$ cat src/rtl/reg_scoreboard_mc_pkg.sv
// ---------------------------------------------------------------------------
// reg_scoreboard_mc_pkg
// Shared constants and types for the multi-count register scoreboard.
//   SB_NUM_REGS / SB_REG_IDX_W / SB_CNT_W / SB_NUM_WB : default geometry
//   lc3b_reg     : architectural register index
//   lc3b_sb_cnt  : per-register in-flight writer count
//   sb_dec_w()   : width needed to hold a per-cycle release count 0..num_wb
// ---------------------------------------------------------------------------
package reg_scoreboard_mc_pkg;

  localparam int SB_NUM_REGS  = 8;
  localparam int SB_REG_IDX_W = 3;
  localparam int SB_CNT_W     = 2;
  localparam int SB_NUM_WB    = 2;

  typedef logic [SB_REG_IDX_W-1:0] lc3b_reg;
  typedef logic [SB_CNT_W-1:0]     lc3b_sb_cnt;

  function automatic int sb_dec_w(input int num_wb);
    return (num_wb < 1) ? 1 : $clog2(num_wb + 1);
  endfunction

endpackage

$ cat src/rtl/reg_scoreboard_mc_sb_counter.sv
// ---------------------------------------------------------------------------
// sb_counter
// One in-flight writer counter for a single architectural register.
// Ports:
//   clk, rst   : clock, synchronous active-high reset (count -> 0)
//   clear      : flush; count -> 0 next edge, inc/dec ignored
//   inc        : one new writer allocated this cycle
//   dec        : number of writers retiring this cycle (0..NUM_WB)
//   zero, one, max : decode of the registered count
//   nz_next    : next-state count is nonzero
//   underflow  : this cycle's update would go negative (clamped to 0)
// ---------------------------------------------------------------------------
module sb_counter #(
  parameter int CNT_W = 2,
  parameter int DEC_W = 2
) (
  input  logic             clk,
  input  logic             rst,
  input  logic             clear,
  input  logic             inc,
  input  logic [DEC_W-1:0] dec,
  output logic             zero,
  output logic             one,
  output logic             max,
  output logic             nz_next,
  output logic             underflow
);

  // Headroom for sign plus the larger of count and release widths.
  localparam int NET_W = ((CNT_W > DEC_W) ? CNT_W : DEC_W) + 2;

  logic [CNT_W-1:0]        cnt_q;
  logic [CNT_W-1:0]        cnt_d;
  logic signed [NET_W-1:0] net;

  // Negative results clamp to zero; the upper bound is guaranteed by the
  // issue path refusing to allocate at max.
  function automatic logic [CNT_W-1:0] clamp_low(input logic signed [NET_W-1:0] v);
    if (v < 0) return '0;
    return v[CNT_W-1:0];
  endfunction

  always_comb begin
    net = $signed({{(NET_W-CNT_W){1'b0}}, cnt_q})
        + $signed({{(NET_W-1){1'b0}}, inc})
        - $signed({{(NET_W-DEC_W){1'b0}}, dec});
    underflow = ~clear & (net < 0);
    cnt_d     = clear ? '0 : clamp_low(net);
  end

  always_ff @(posedge clk) begin
    if (rst) cnt_q <= '0;
    else     cnt_q <= cnt_d;
  end

  assign zero    = (cnt_q == '0);
  assign one     = (cnt_q == CNT_W'(1));
  assign max     = &cnt_q;
  assign nz_next = |cnt_d;

endmodule

$ cat src/rtl/reg_scoreboard_mc.sv
// ---------------------------------------------------------------------------
// reg_scoreboard_mc
// Register scoreboard counting in-flight writers per architectural register.
// Allocation comes from issue, release from NUM_WB writeback ports.
// Ports:
//   clk, rst     : clock, synchronous active-high reset
//   issue_valid  : issuing instruction has a register destination
//   issue_kill   : squash the issue request
//   issue_dest   : destination register of the issuing instruction
//   wb_valid     : per-port writeback strobe
//   wb_dest      : packed writeback destinations, port k at [k*REG_IDX_W +: REG_IDX_W]
//   flush        : discard all in-flight writers
//   ready        : bit i high when register i has no in-flight writer
//   issue_full   : counter[issue_dest] is at maximum (combinational)
//   busy_any     : some counter is nonzero (registered)
//   err          : sticky underflow / illegal index flag, cleared by rst only
// Build option: define SCOREBOARD_WB_BYPASS_EN to forward a same-cycle final
// writeback into ready combinationally.
// ---------------------------------------------------------------------------
module reg_scoreboard_mc
  import reg_scoreboard_mc_pkg::*;
#(
  parameter int NUM_REGS  = SB_NUM_REGS,
  parameter int REG_IDX_W = SB_REG_IDX_W,
  parameter int CNT_W     = SB_CNT_W,
  parameter int NUM_WB    = SB_NUM_WB
) (
  input  logic                        clk,
  input  logic                        rst,
  input  logic                        issue_valid,
  input  logic                        issue_kill,
  input  logic [REG_IDX_W-1:0]        issue_dest,
  input  logic [NUM_WB-1:0]           wb_valid,
  input  logic [NUM_WB*REG_IDX_W-1:0] wb_dest,
  input  logic                        flush,
  output logic [NUM_REGS-1:0]         ready,
  output logic                        issue_full,
  output logic                        busy_any,
  output logic                        err
);

  localparam int DEC_W = sb_dec_w(NUM_WB);

`ifdef SCOREBOARD_WB_BYPASS_EN
  localparam bit WB_BYPASS = 1'b1;
`else
  localparam bit WB_BYPASS = 1'b0;
`endif

  logic [NUM_REGS-1:0] inc;
  logic [NUM_REGS-1:0] cnt_zero;
  logic [NUM_REGS-1:0] cnt_one;
  logic [NUM_REGS-1:0] cnt_max;
  logic [NUM_REGS-1:0] nz_next;
  logic [NUM_REGS-1:0] uflow;
  logic [DEC_W-1:0]    dec_cnt [NUM_REGS];
  logic                issue_fire;
  logic                illegal;
  logic                busy_any_q;
  logic                err_q;

  function automatic logic idx_legal(input logic [REG_IDX_W-1:0] idx);
    return int'(idx) < NUM_REGS;
  endfunction

  // Full flag decodes the registered count of the requested destination.
  always_comb begin
    issue_full = 1'b0;
    for (int i = 0; i < NUM_REGS; i++)
      if (issue_dest == REG_IDX_W'(i)) issue_full = cnt_max[i];
  end

  assign issue_fire = issue_valid & ~issue_kill & ~issue_full;

  // Port decode: one allocation and a release hit count per register.
  always_comb begin
    for (int i = 0; i < NUM_REGS; i++) begin
      inc[i]     = issue_fire & ~flush & (issue_dest == REG_IDX_W'(i));
      dec_cnt[i] = '0;
      for (int k = 0; k < NUM_WB; k++)
        if (wb_valid[k] && !flush && wb_dest[k*REG_IDX_W +: REG_IDX_W] == REG_IDX_W'(i))
          dec_cnt[i] = dec_cnt[i] + DEC_W'(1);
    end
  end

  // Out-of-range indices on any fired port are dropped and flagged.
  always_comb begin
    illegal = 1'b0;
    if (!flush) begin
      if (issue_fire && !idx_legal(issue_dest)) illegal = 1'b1;
      for (int k = 0; k < NUM_WB; k++)
        if (wb_valid[k] && !idx_legal(wb_dest[k*REG_IDX_W +: REG_IDX_W])) illegal = 1'b1;
    end
  end

  for (genvar g = 0; g < NUM_REGS; g++) begin : g_cnt
    sb_counter #(
      .CNT_W (CNT_W),
      .DEC_W (DEC_W)
    ) u_cnt (
      .clk       (clk),
      .rst       (rst),
      .clear     (flush),
      .inc       (inc[g]),
      .dec       (dec_cnt[g]),
      .zero      (cnt_zero[g]),
      .one       (cnt_one[g]),
      .max       (cnt_max[g]),
      .nz_next   (nz_next[g]),
      .underflow (uflow[g])
    );
  end

  // The last writer retiring this cycle (with no new writer) can release
  // the register immediately when forwarding is built in.
  always_comb begin
    for (int i = 0; i < NUM_REGS; i++)
      ready[i] = cnt_zero[i] |
                 (WB_BYPASS & cnt_one[i] & (dec_cnt[i] != '0) & ~inc[i]);
  end

  always_ff @(posedge clk) begin
    if (rst) begin
      busy_any_q <= 1'b0;
      err_q      <= 1'b0;
    end else begin
      busy_any_q <= |nz_next;
      err_q      <= err_q | illegal | (|uflow);
    end
  end

  assign busy_any = busy_any_q;
  assign err      = err_q;

endmodule

$ cat config.mk
export PLATFORM = asap7
export DESIGN_NAME = reg_scoreboard_mc
export DESIGN_NICKNAME = d
export VERILOG_FILES = /design/src/rtl/reg_scoreboard_mc_pkg.sv /design/src/rtl/reg_scoreboard_mc_sb_counter.sv /design/src/rtl/reg_scoreboard_mc.sv
export SDC_FILE = /design/constraint.sdc
export NUM_CORES = 1
export LEC_CHECK = 0
export BUFFER_PORTS_ARGS = -buffer_cell BUFx2_ASAP7_75t_R
export CAP_MARGIN = 20
export CORE_ASPECT_RATIO = 1.75
export CORE_UTILIZATION = 55
export CORNER = TC
export CTS_CLUSTER_DIAMETER = 50
export CTS_CLUSTER_SIZE = 12
export DETAILED_ROUTE_END_ITERATION = 12
export GPL_ROUTABILITY_DRIVEN = 0
export PLACE_DENSITY = 0.77
export SLEW_MARGIN = 15
export SYNTH_ARGS = -nofsm -noshare
export SYNTH_HDL_FRONTEND = slang
export SYNTH_HIERARCHICAL = 1
export SYNTH_MINIMUM_KEEP_SIZE = 0
export SYNTH_SLANG_ARGS = --single-unit
$ cat constraint.sdc
# times in ps, capacitances in fF
create_clock -name clk -period 460 [get_ports clk]
set_input_delay 69 -clock clk [delete_from_list [all_inputs] [get_ports clk]]
set_output_delay 69 -clock clk [all_outputs]
set_load 2 [all_outputs]
# [Word-level counts from Yosys, hierarchy flattened]
# Index checks and enable logic that the tools add are counted.
[totals] rom_bits=0 mem_count=0 wordCells=182 latch_bits=0 inputBits=16 mem_bits_rw=0 ff_bits=18
[op_classes] eq_ne=21 n_bitwise=23 n_mux=56 n_shift=0 n_addsub=24 multipliers=0 n_lt_le_gt_ge=8 n_reduce_logical=40 div_mod_pow=0
[ops] op="2-to-1 mux 2 bit" n=32
[ops] op="== test 3 bit (second input constant)" n=12
[ops] op="< comparator 4 x 1 -> 1 bit (second input constant)" n=8
[ops] op="subtractor 3 x 2 -> 4 bit" n=8
[ops] op="adder 2 x 1 -> 3 bit" n=8
[ops] op="2-to-1 mux 1 bit" n=24
[ops] op="bitwise AND 1 bit" n=19
[ops] op="== test 3 x 2 -> 1 bit (second input constant)" n=6
[ops] op="logical AND 1 bit" n=18
[ops] op="adder 2 x 1 -> 2 bit (second input constant)" n=8
[ops] op="zero test 2 bit" n=8
[ops] op="AND reduction 2 bit" n=8
[ops] op="OR reduction 16 bit" n=1
[ops] op="== test 3 x 1 -> 1 bit (second input constant)" n=3
[ops] op="zero test 3 bit" n=3
[ops] op="OR reduction 8 bit" n=1
[ops] op="inverter 1 bit" n=3
[ops] op="zero test 1 bit" n=1
[ops] op="OR 1 bit" n=1

# [Depth between registers and ports, before layout]
# Gate-level depths: netlist of the first run.
[logic_depth] depth_word=20 ltp_mapped=12 depth_no_buf=12

# [By module]
# The synthesis of the first run kept the hierarchy.
[by_module_without_submodules] module="sb_counter" cells_each=24 n_inst=8 area_per_inst_um2=2.581
[by_module_without_submodules] module="reg_scoreboard_mc" cells_each=91 n_inst=1 area_per_inst_um2=8.938

# [Worst setup path after synthesis of the first run]
# Ideal clock, no wire load.
[synth_timing] path_kind="input port to flip-flop" startpoint="input flush" endpoint="register err_q (netlist: err)" setup_slack_ps=62.0 arrival_ps=392.3 stages=12 setup_time_ps=5.7 n_path_buf=0 cell_sequence="INVx1 > AND3x1 > AND2x2 > AND5x1 > INVx1 > FAx1 > INVx1 > NAND3x1 > AND3x1 > OR4x1 > OR3x1 > OA21x2"
[synth_rtl] item="from (decl)" line_no="reg_scoreboard_mc.sv:35" source="input logic flush,"
[synth_rtl] item="to (signal assigned)" line_no="reg_scoreboard_mc.sv:128" source="err_q <= err_q | illegal | (|uflow);"
[synth_rtl] item="to (decl)" line_no="reg_scoreboard_mc.sv:60" source="logic err_q;"

==> results, run 1 <==
- The clock drives 18 sinks.
- The filler cell count is 334.
- Gates resized during post-CTS repair numbered 0.
- The clock period minus worst slack is 396 ps.
- The wire length after detailed routing is 554 um.
- The number of hold-slack violations in the final timing report is 0.
- The internal portion of the total power is 72.7 uW.
- Dividing the detail-routed wire length by the instance count gives 1.49 um.
- The source of the worst register-to-register timing path is g_cnt[7].u_cnt/cnt_q[0].
- Before antenna repair, the detailed router went through 3 iterations.
- Max-cap violations in this run came to 0.
- The area growth from synthesis to final layout is 13.7%.
- The type of element capturing the critical path is a flop.
- The pin count of the biggest net entering global routing is 18.
- Setup total negative slack on the finished layout was measured at 0 ps.
- The core region is 51.0 um2.
- The number of port buffers is 26.
- For this design the static power due to leakage is 30.0 nW.
- In this run the power spent charging and discharging nets is 35.5 uW.
- The launching element type of the critical path is an input pin.
- Cells with a size suffix above 1 make up 26.5% of the layout.
- The flow ran to the end, and the final reports show no timing, DRC or antenna violations.
- Once detail routing completed, the nets flagged for antenna violations numbered 0.
- The count of pins over their slew limit is 0.
- On the final layout, the worst hold slack is 62.1 ps.
- The floorplan step defined a die boundary enclosing 86.6 um2.
- Along the worst hold path, the cell count comes to 3.
- The instance count of the mapped netlist is 275.
- The number of nets in the final layout is 328.
- Counting cells, the worst reg-to-reg path comes to 10.
- Clock tree synthesis inserted a total of 3 buffers.
- The via count of the first global-routing pass is 2181.
- The number of standard-cell rows in the floorplan is 35.
- The critical hold path startpoint is rst.
- The floorplan step set the die height to 11.6 um.
- The setup-violating endpoint count in the final report is 0.
- In this run the critical register-to-register path is captured at err.
- The I/O pin count is 27.
- In this run switching power makes up 32.8% of total power.
- After detailed routing, the number of remaining DRC violations is 0.
- The maximum fanout along the worst path is 5.
- TritonCTS built the clock tree.
- The fmax is 2530 MHz.
- The number of hold buffers added after CTS was 0.
- The worst pin sits at a relative slew slack of 81.9%.
- The first global-routing pass estimated 930 um of wire.
- Each instance of the synthesized netlist takes up on average 0.105 um2.
- The synthesized net count is 299.
- The cell area after synthesis is 28.9 um2.
- For this run the aggregate overflow at the end of global routing stands at 0.
- The maximum clock skew at final layout is 4.26 ps.
- Setup repair after global routing left no endpoint under its margin.
- The first-iteration detailed-routing DRC count is 34.
- The destination of the worst hold path is err.
- The total cell area at the placement stage is 32.6 um2.
- Registers take 5.25 um2.
- The class of the tightest hold or removal check is input pin to flop.
- The routed via count divided by cell count is 6.12.
- The clock root buffer master is BUFx2_ASAP7_75t_R.
- Dividing total power by cell area gives a power density of 3300 nW/um2.
- At the pin with the least slew margin, the transition time is 58.0 ps.
- The worst-case IR drop observed on VDD is 1820 uV.
- The wire-length estimate of the detail-placed layout is 471 um.
- In the finished design, the share of the clock period the worst path needs comes to 86.1%.
- The routed layout has 2277 vias.
- The deepest level of the CTS H-tree is 1.
- During synthesis, Yosys emitted a total of 40 warnings.
- The share of power burned in combinational logic is 34.2%.
- The internal reg-to-reg setup slack is 110 ps.
- The die span in x is 7.48 um.
- After clock tree synthesis, the clock-pin slew on the worst setup and hold paths is 34 ps.
- The finished layout cell area is 32.8 um2.
- The initial standard-cell utilization of the core is 56.6%.
- The portion of total power attributed to the clock network is 20.0%.
- The maximum clock path buffer count is 2.
- The required time at the endpoint of the critical path is 506 ps.
- The multi-input combinational cell area is 20.1 um2.
- The data arrival time of the worst path is 442 ps.
- The worst setup path is of the input pin to flop kind.
- Global routing used 8.07% of the available tracks across all layers.
- The buffers inserted during post-CTS setup optimization is 0.
- The number of antenna repair diodes is 0.
- The clock reaches the later pin of the worst-skew pair after 46 ps.
- Of the total power, registers draw 45.8%.
## worst max-delay path by stage
stage          startpoint  end  slack, ps
3_3_place_gp        flush  err         22
2_1_floorplan       flush  err         62
5_1_grt             flush  err         54
6_report            flush  err         64
4_1_cts             flush  err         67
3_5_place_dp        flush  err         14
## power by group through the flow
stage / clock network [mW] / logic, mW / registers, mW
after CTS: 0.0221 / 0.0369 / 0.0496
after floorplan: 0 / 0.0285 / 0.0515
after detailed placement: 0 / 0.0368 / 0.0517
after global placement: 0 / 0.0365 / 0.0517
final: 0.0217 / 0.0369 / 0.0496
after global routing: 0.0232 / 0.0387 / 0.0497
## metal layers
metal	vias to the layer above	GRT usage (%)	wire length (um)	share of wire (%)
M7	-	0	0	0
M2	1231	15.8	186	34
M1	923	-	-	-
M6	0	0	0	0
M5	0	2.16	15	2.7
M3	106	19.0	318	57
M4	17	1.54	34	6.1
## area by class of cell
| class | count | area share, % |
|---|---|---|
| clock buffer | 3 | 0.666 |
| inverter | 73 | 9.81 |
| multi-input combinational | 181 | 61.3 |
| sequential | 18 | 16.0 |
| tap | 70 | 6.22 |
| timing repair buffer | 27 | 6.04 |
## worst max-delay path, cell delays in order
cell	delay, ps
BUFx2_ASAP7_75t_R	20
INVx1_ASAP7_75t_R	17
AND3x1_ASAP7_75t_R	39
AND2x2_ASAP7_75t_R	30
AND5x1_ASAP7_75t_R	42
INVx1_ASAP7_75t_R	14
FAx1_ASAP7_75t_R	54
INVx1_ASAP7_75t_R	24
NAND3x1_ASAP7_75t_R	18
AND3x1_ASAP7_75t_R	22
OR4x1_ASAP7_75t_R	39
OR3x1_ASAP7_75t_R	30
OA21x2_ASAP7_75t_R	23
## placed cells by master, fill, tap and decap left out
master / n
NAND2x1_ASAP7_75t_R: 11
BUFx3_ASAP7_75t_R: 1
FAx1_ASAP7_75t_R: 8
NOR2x1_ASAP7_75t_R: 10
XOR2x2_ASAP7_75t_R: 8
AOI22x1_ASAP7_75t_R: 1
OA211x2_ASAP7_75t_R: 2
BUFx2_ASAP7_75t_R: 29
XNOR2x2_ASAP7_75t_R: 8
AND2x2_ASAP7_75t_R: 20
AND3x1_ASAP7_75t_R: 31
OR3x1_ASAP7_75t_R: 29
AOI221x1_ASAP7_75t_R: 1
OR4x1_ASAP7_75t_R: 3
INVx3_ASAP7_75t_R: 1
INVx1_ASAP7_75t_R: 72
DFFHQNx1_ASAP7_75t_R: 18
XNOR2x1_ASAP7_75t_R: 8
OA21x2_ASAP7_75t_R: 2
OR3x2_ASAP7_75t_R: 1
AND5x1_ASAP7_75t_R: 12
AO21x1_ASAP7_75t_R: 10
AND4x2_ASAP7_75t_R: 8
NAND3x1_ASAP7_75t_R: 8
## per-stage QoR
stage	utilization (%)	std cells	power (mW)	worst slack, ps
floorplan	-	275	0.0801	62.2
global placement	63.9	369	0.0882	22.0
detailed placement	63.9	369	0.0885	14.3
CTS	64.3	372	0.109	66.8
global route	64.3	372	0.112	54.5
finish	64.3	372	0.108	64.0
## registers in the layout (all words and copies together), names as in the netlist
signal             flops
busy_any               1
err                    1
g_cnt.u_cnt/cnt_q     16
Power figures use the tool's default switching activity.
==> run 2: changes to the inputs <==
clock period = 440 ps   (was 460 ps; I/O delays follow)
==> run 2 against run 1 <==
Effect of this change:
- worst setup slack got worse by 8.8 ps
- non-clock buffer count rose by 1
- critical path depth did not move
- largest power group unchanged
- power rose by 4.9%
- clock skew fell by 0.27 ps
- cell area rose by 0.27%
- final cell count rose by 0.27%
- largest cell class unchanged
==> results, run 2 (synthesis gave the netlist of run 1 again) <==
- The flow ran to the end, and the final reports show no timing, DRC or antenna violations.
- The count of pins over their slew limit is 0.
- The clock network accounts for 20.2% of the total power.
- Walking the worst path, the cells encountered are BUFx2 -> INVx1 -> AND3x1 -> AND2x2 -> AND5x1 -> INVx1 -> FAx1 -> INVx1 -> NAND3x1 -> AND3x1 -> OR4x1 -> OR3x1 -> OA21x2.
- The number of clock buffers added by TritonCTS is 3.
- CTS saw 18 sinks.
- The initial standard-cell utilization of the core is 56.6%.
- In the final routing, the length of wire on M2 measures 186 um.
- The area of the die is 86.6 um2.
- The routed via count divided by cell count is 6.03.
- The number of nets in the final layout is 329.
- Net switching is 32.9% of the power.
- The class of the tightest hold or removal check is input pin to flop.
- The worst setup path is of the input pin to flop kind.
- Of all nets on the critical path, the largest fanout is 5.
- The worst relative slew slack is 81.5%.
- The type of element capturing the critical path is a flop.
- The first global-routing pass estimated 931 um of wire.
- Based on the critical path, the design can be clocked at up to 2600 MHz.
- Detailed routing placed a total of 316 um of wire on M3.
- The area of the core is 51.0 um2.
- The die span in x is 7.48 um.
- The post-cts sizing count is 0.
- The total routing usage reported by global routing is 8.13%.
- For this run the aggregate overflow at the end of global routing stands at 0.
- Counting cells, the worst reg-to-reg path comes to 10.
- In this run the post-CTS setup repair buffer count came out at 0.
- The deepest level of the CTS H-tree is 1.
- The setup-violating endpoint count in the final report is 0.
- The I/O pin count is 27.
- The clock root buffer master is BUFx2_ASAP7_75t_R.
- The clock transition at the registers of the reported paths is 34 ps.
- The worst register-to-register path begins at g_cnt[7].u_cnt/cnt_q[0].
- The worst hold path was traced through 3 stages.
- The worst path in the final design needs a cycle of 385 ps, including I/O delays and setup.
- The number of port buffers is 26.
- Dividing total power by cell area gives a power density of 3450 nW/um2.
- The clock tree from TritonCTS is done.
- The fraction of layout instances using a drive strength above 1 is 26.7%.
- The flip-flop count of the largest register, all copies and words added is 16.
- In this run the deepest clock path goes through 2 buffers.
- The number of standard-cell rows in the floorplan is 35.
- The sequential share of power is 45.6%.
- The average detailed-routed wire length per instance is 1.50 um.
- In this run the power spent charging and discharging nets is 37.3 uW.
- The post-cts hold buffer count is 0.
- The number of detailed-route iterations in the first pass is 4.
- The delay contributed by the slowest stage of the critical path is 56 ps.
- More flip-flops sit in one register than any other, and that register is g_cnt.u_cnt/cnt_q.
- The cell with the biggest individual delay on the critical path is FAx1_ASAP7_75t_R.
- The maximum clock skew at final layout is 3.99 ps.
- The number of buffers and inverters on the critical path is 4.
- In this run the static leakage power is 30.1 nW.
- The pin count of the biggest net entering global routing is 18.
- The wire length after detailed routing is 558 um.
- Summed over all failing endpoints, the final setup total negative slack is 0 ps.
- The data arrival time of the worst path is 431 ps.
- In this run the most critical hold path is launched from rst.
- The max-cap check violation count is 0.
- For the worst-skew pair, the clock arrives at the later sink with an insertion delay of 46 ps.
- The half-perimeter wire length of the detailed placement result is 480 um.
- The library cells used most frequently in the layout, excluding fill and tap cells, are INVx1_ASAP7_75t_R (72), AND3x1_ASAP7_75t_R (31), OR3x1_ASAP7_75t_R (29), BUFx2_ASAP7_75t_R (29), AND2x2_ASAP7_75t_R (20).
- The count of antenna-violating nets left after detailed routing is 0.
- The library cell used most frequently in the layout, excluding fill and tap cells, is INVx1_ASAP7_75t_R.
- The first-iteration detailed-routing DRC count is 30.
- Total power for the finished layout comes to 114 uW.
- The cell internal power dissipation is 76.2 uW.
- Setup repair after global routing left no endpoint under its margin.
- The number of hold-slack violations in the final timing report came to 0.
- The cell class contributing the biggest share of worst-path delay is simple AND/OR/NAND/NOR gates.
- The number of vias in the routed layout is 2250.
- The launching element type of the critical path is an input pin.
- The peak ir drop on the vdd network is 1890 uV.
- Tracing the worst setup path back leads to its startpoint at flush.
- The worst path uses 87.4% of the clock period.
- Compared with the post-synthesis result, the final layout area differs by 14.0%.
- At the pin with the least slew margin, the transition time is 59.2 ps.
- Counting stages on the worst path, the most repeated cell is INVx1_ASAP7_75t_R.
- At the worst endpoint, the required time is 486 ps.
- Measured along the y axis, the die boundary spans 11.6 um.
- The M4 wire length is 40 um.
- The number of antenna diodes in the final layout is 0.
- The share of power burned in combinational logic is 34.2%.
- For this run, design rule violations remaining after detail routing come to 0.
- The via count of the first global-routing pass is 2201.
- The number of stages on the worst setup path is 13.
-- run 2: changes by cell type in the layout (fill, tap and decap cells not counted) --
cell / delta
BUFx3_ASAP7_75t_R: +1
-- run 2: cell type report --
type / count / area, um2
timing repair buffer: 28 / 2.07
clock buffer: 3 / 0.219
fill: 325 / 18.1
sequential: 18 / 5.25
multi-input combinational: 181 / 20.1
inverter: 73 / 3.22
tap: 70 / 2.04
-- run 2: metrics by stage --
step,hold WS [ps],setup WS [ps],std cells,utilization [%],instance area [um2]
6_report,59.5,55.2,373,64.5,32.9
5_1_grt,61.2,39.4,373,64.5,32.9
4_1_cts,58.8,57.2,373,64.5,32.9
3_5_place_dp,93.8,5.94,370,64.1,32.7
3_3_place_gp,94.1,9.01,370,64.1,32.7
2_1_floorplan,76.5,45.2,275,-,28.9
-- run 2: worst reg2reg max path: stages (launching register included) --
cell	delay [ps]
DFFHQNx1_ASAP7_75t_R	78
NOR2x1_ASAP7_75t_R	20
NAND2x1_ASAP7_75t_R	12
OA211x2_ASAP7_75t_R	28
OR3x2_ASAP7_75t_R	23
AND5x1_ASAP7_75t_R	55
NAND3x1_ASAP7_75t_R	20
AND3x1_ASAP7_75t_R	22
OR4x1_ASAP7_75t_R	39
OR3x1_ASAP7_75t_R	30
OA21x2_ASAP7_75t_R	24
-- run 2: final timing paths --
path / to / slack, ps
setup reg to reg: err / 92
hold / removal: err / 60
hold reg to reg: err / 95
setup / recovery: err / 55
-- run 2: per-layer routing --
layer  share of wire, %  vias up  GRT usage, %
M1                    -      927             -
M2                   33     1199          15.8
M3                   57      112          19.3
M4                  7.2       12          1.50
M5                  2.5        0          2.20
M6                    0        0             0
M7                    0        -             0
-- run 2: power by group through the flow --
stage	logic (mW)	registers, mW	clock network (mW)
2_1_floorplan	0.0298	0.0539	0
3_3_place_gp	0.0384	0.0540	0
3_5_place_dp	0.0387	0.0540	0
4_1_cts	0.0387	0.0518	0.0225
5_1_grt	0.0407	0.0519	0.0235
6_report	0.0388	0.0518	0.0229
==> run 3: changes to the inputs <==
BUFFER_PORTS_ARGS = unset   (was -buffer_cell BUFx2_ASAP7_75t_R)
CTS_BUF_LIST = BUFx16f_ASAP7_75t_R   (was unset)
DONT_BUFFER_PORTS = 1   (was unset)
PLACE_DENSITY = 0.73   (was 0.77)
==> run 3 against run 2 <==
Effect of this change:
- global-route usage is 0.24 points lower
- worst setup slack worse by 4.5 ps
- combinational power is 20% lower
- flip-flop and latch count stayed put
- power is 32% higher
- worst hold slack worse by 17 ps
- clock power grew to 2.9 times the previous value
- via count is 3.3% lower
- largest power group is now the clock network
==> results, run 3 (synthesis gave the netlist of run 1 again) <==
- The count of pins over their slew limit came to 0.
- Data on the critical path is required at its endpoint by 470 ps.
- The half-perimeter wire length of the detailed placement result is 465 um.
- For the final database, setup skew stands at 1.95 ps.
- The area growth from synthesis to final layout is 9.39%.
- The die span in x is 7.48 um.
- The number of hold-slack violations in the final timing report is 0.
- The register ranked first by flip-flop count is g_cnt.u_cnt/cnt_q.
- The region available for standard cell placement spans 51.0 um2.
- The register with the most flip-flops in the layout has 16 of them.
- In this design, the critical path's most frequently occurring cell is INVx1_ASAP7_75t_R.
- The initial standard-cell utilization of the core is 56.6%.
- The data arrival time of the worst path is 419 ps.
- The most common library cell in the layout ignoring fill and taps is INVx1_ASAP7_75t_R.
- In the routed layout, each cell is associated on average with a via count of 6.31.
- Among cell families on the critical path, the largest total delay comes from simple AND/OR/NAND/NOR gates.
- The net load switching power is 35.3 uW.
- For this design the ratio of total power to cell area is 4730 nW/um2.
- The critical path goes through INVx1 -> AND3x1 -> AND2x2 -> AND5x1 -> INVx1 -> FAx1 -> INVx1 -> NAND3x1 -> AND3x1 -> OR4x1 -> OR3x1 -> OA21x2.
- The first TritonRoute pass finished after 3 iterations.
- The worst relative slew slack is 81.2%.
- The number of port buffers is 0.
- The max-cap check violation count is 0.
- Net switching is 23.6% of the power.
- The height of the chip is 11.6 um.
- The type of element capturing the critical path is a flop.
- In this run the static leakage power is 28.9 nW.
- 0 antenna diodes ended up in the layout.
- The critical path is of the input pin to flop type.
- The count of antenna-violating nets left after detailed routing is 0.
- The cell with the biggest individual delay on the critical path is FAx1_ASAP7_75t_R.
- Clock tree synthesis selected as its root buffer the cell BUFx16f_ASAP7_75t_R.
- The measured slew at the worst slew-check pin is 60.1 ps.
- After clock tree synthesis, the setup repair step added 0 buffers.
- The flow ran to the end, and the final reports show no timing, DRC or antenna violations.
- In the routed design, unresolved DRC markers number 0.
- The first-pass GRT wire length is 908 um.
- The class of the tightest hold or removal check is input pin to flop.
- The pin count of the biggest net entering global routing is 21.
- On the worst path, the slowest cell contributes a delay of 57 ps.
- In the post-route analysis, the smallest setup slack over all paths is 50.7 ps.
- The critical path contains buffers and inverters numbering 3 combined.
- The number of hold buffers added after CTS was 0.
- The setup-violating endpoint count in the final report is 0.
- VDD sags by at most 4320 uV.
- Setup repair after global routing left no endpoint under its margin.
- The portion of total power attributed to the clock network is 43.9%.
- OpenSTA, run right after detailed placement, puts the worst setup slack at 19.1 ps.
- Combinational logic is responsible for 20.7% of the overall power.
- Gates resized during post-CTS repair numbered 0.
- The insertion delay to the later sink of the worst-skew pair is 36 ps.
- TritonCTS built the clock tree.
- The cell internal power dissipation is 114 uW.
- The launching element type of the critical path is an input pin.
- The wire length after detailed routing is 543 um.
- The sequential share of power is 35.5%.
- The die covers 86.6 um2.
- The fraction of layout instances using a drive strength above 1 is 19.3%.
- CTS built an H-tree with a depth of 1.
- Setup total negative slack on the finished layout was measured at 0 ps.
- Timing would allow up to 2570 MHz.
- The average detailed-routed wire length per instance is 1.57 um.
- After layout, the worst path uses 88.5% of the clock period.
- Counting I/O delays and the setup requirement, the final critical path takes 389 ps.
- The number of vias in the routed layout is 2176.
- The first-iteration detailed-routing DRC count is 30.
- In the global route stage, overall resource usage came out at 7.89%.
- The clock buffer count from CTS is 3.
- In the layout the commonest cells are INVx1_ASAP7_75t_R (72), AND3x1_ASAP7_75t_R (31), OR3x1_ASAP7_75t_R (29), AND2x2_ASAP7_75t_R (20), DFFHQNx1_ASAP7_75t_R (18).
- For this run the aggregate overflow at the end of global routing stands at 0.
- The number of nets in the final layout is 301.
- The maximum clock path buffer count is 2.
- After floorplanning, the core was divided into 35 placement rows.
- 27 I/O pins were placed.
- Clock-pin slew was measured on the worst setup and hold paths at 9 ps.
- The via count of the first global-routing pass came to 2135.
- The clock drives 18 sinks.
- Of all nets on the critical path, the largest fanout is 20.
run 3: cell count changes in the layout (fill, tap and decap cells not counted):
| cell | delta |
|---|---|
| BUFx3_ASAP7_75t_R | -2 |
| BUFx16f_ASAP7_75t_R | +3 |
| BUFx2_ASAP7_75t_R | -29 |
run 3: area by class of cell:
class	count	area, um2
clock buffer	3	0.962
sequential	18	5.25
multi-input combinational	181	20.1
tap	70	2.04
fill	296	19.4
inverter	73	3.22
run 3: routing by layer:
layer	up-vias	global-route usage [%]	wire length (um)
M7	-	0	0
M5	0	2.30	15
M1	870	-	-
M4	10	2.24	44
M2	1190	15.2	181
M6	0	0	0
M3	106	18.1	301
run 3: final timing paths:
check,startpoint,end,slack (ps),depth (start not counted)
hold reg to reg,err,err,105,3
hold / removal,rst,err,42,2
setup reg to reg,g_cnt[6].u_cnt/cnt_q[0],err,91,10
setup / recovery,flush,err,51,12
run 3: worst reg2reg max path, stage delays in order (launching register included):
cell and delay (ps):
DFFHQNx1_ASAP7_75t_R 69, NOR2x1_ASAP7_75t_R 20, NAND2x1_ASAP7_75t_R 12, OA211x2_ASAP7_75t_R 26, OR3x2_ASAP7_75t_R 23, AND5x1_ASAP7_75t_R 56
NAND3x1_ASAP7_75t_R 22, AND3x1_ASAP7_75t_R 24, OR4x1_ASAP7_75t_R 39, OR3x1_ASAP7_75t_R 30, OA21x2_ASAP7_75t_R 23
run 3: through the flow:
step	utilization, %	area [um2]	hold slack [ps]	instances	power [mW]
3_3_place_gp	60.0	30.6	79.0	342	0.0847
4_1_cts	61.9	31.6	40.8	345	0.150
3_5_place_dp	60.0	30.6	79.1	342	0.0848
6_report	61.9	31.6	42.2	345	0.149
5_1_grt	61.9	31.6	42.2	345	0.153
2_1_floorplan	-	28.9	76.5	275	0.0837
run 3: power groups by stage:
stage	Combinational [mW]	Clock [mW]	Sequential (mW)
6_report	0.0309	0.0655	0.0529
5_1_grt	0.0323	0.0678	0.0530
4_1_cts	0.0309	0.0659	0.0530
3_5_place_dp	0.0308	0	0.0540
3_3_place_gp	0.0307	0	0.0540
2_1_floorplan	0.0298	0	0.0539
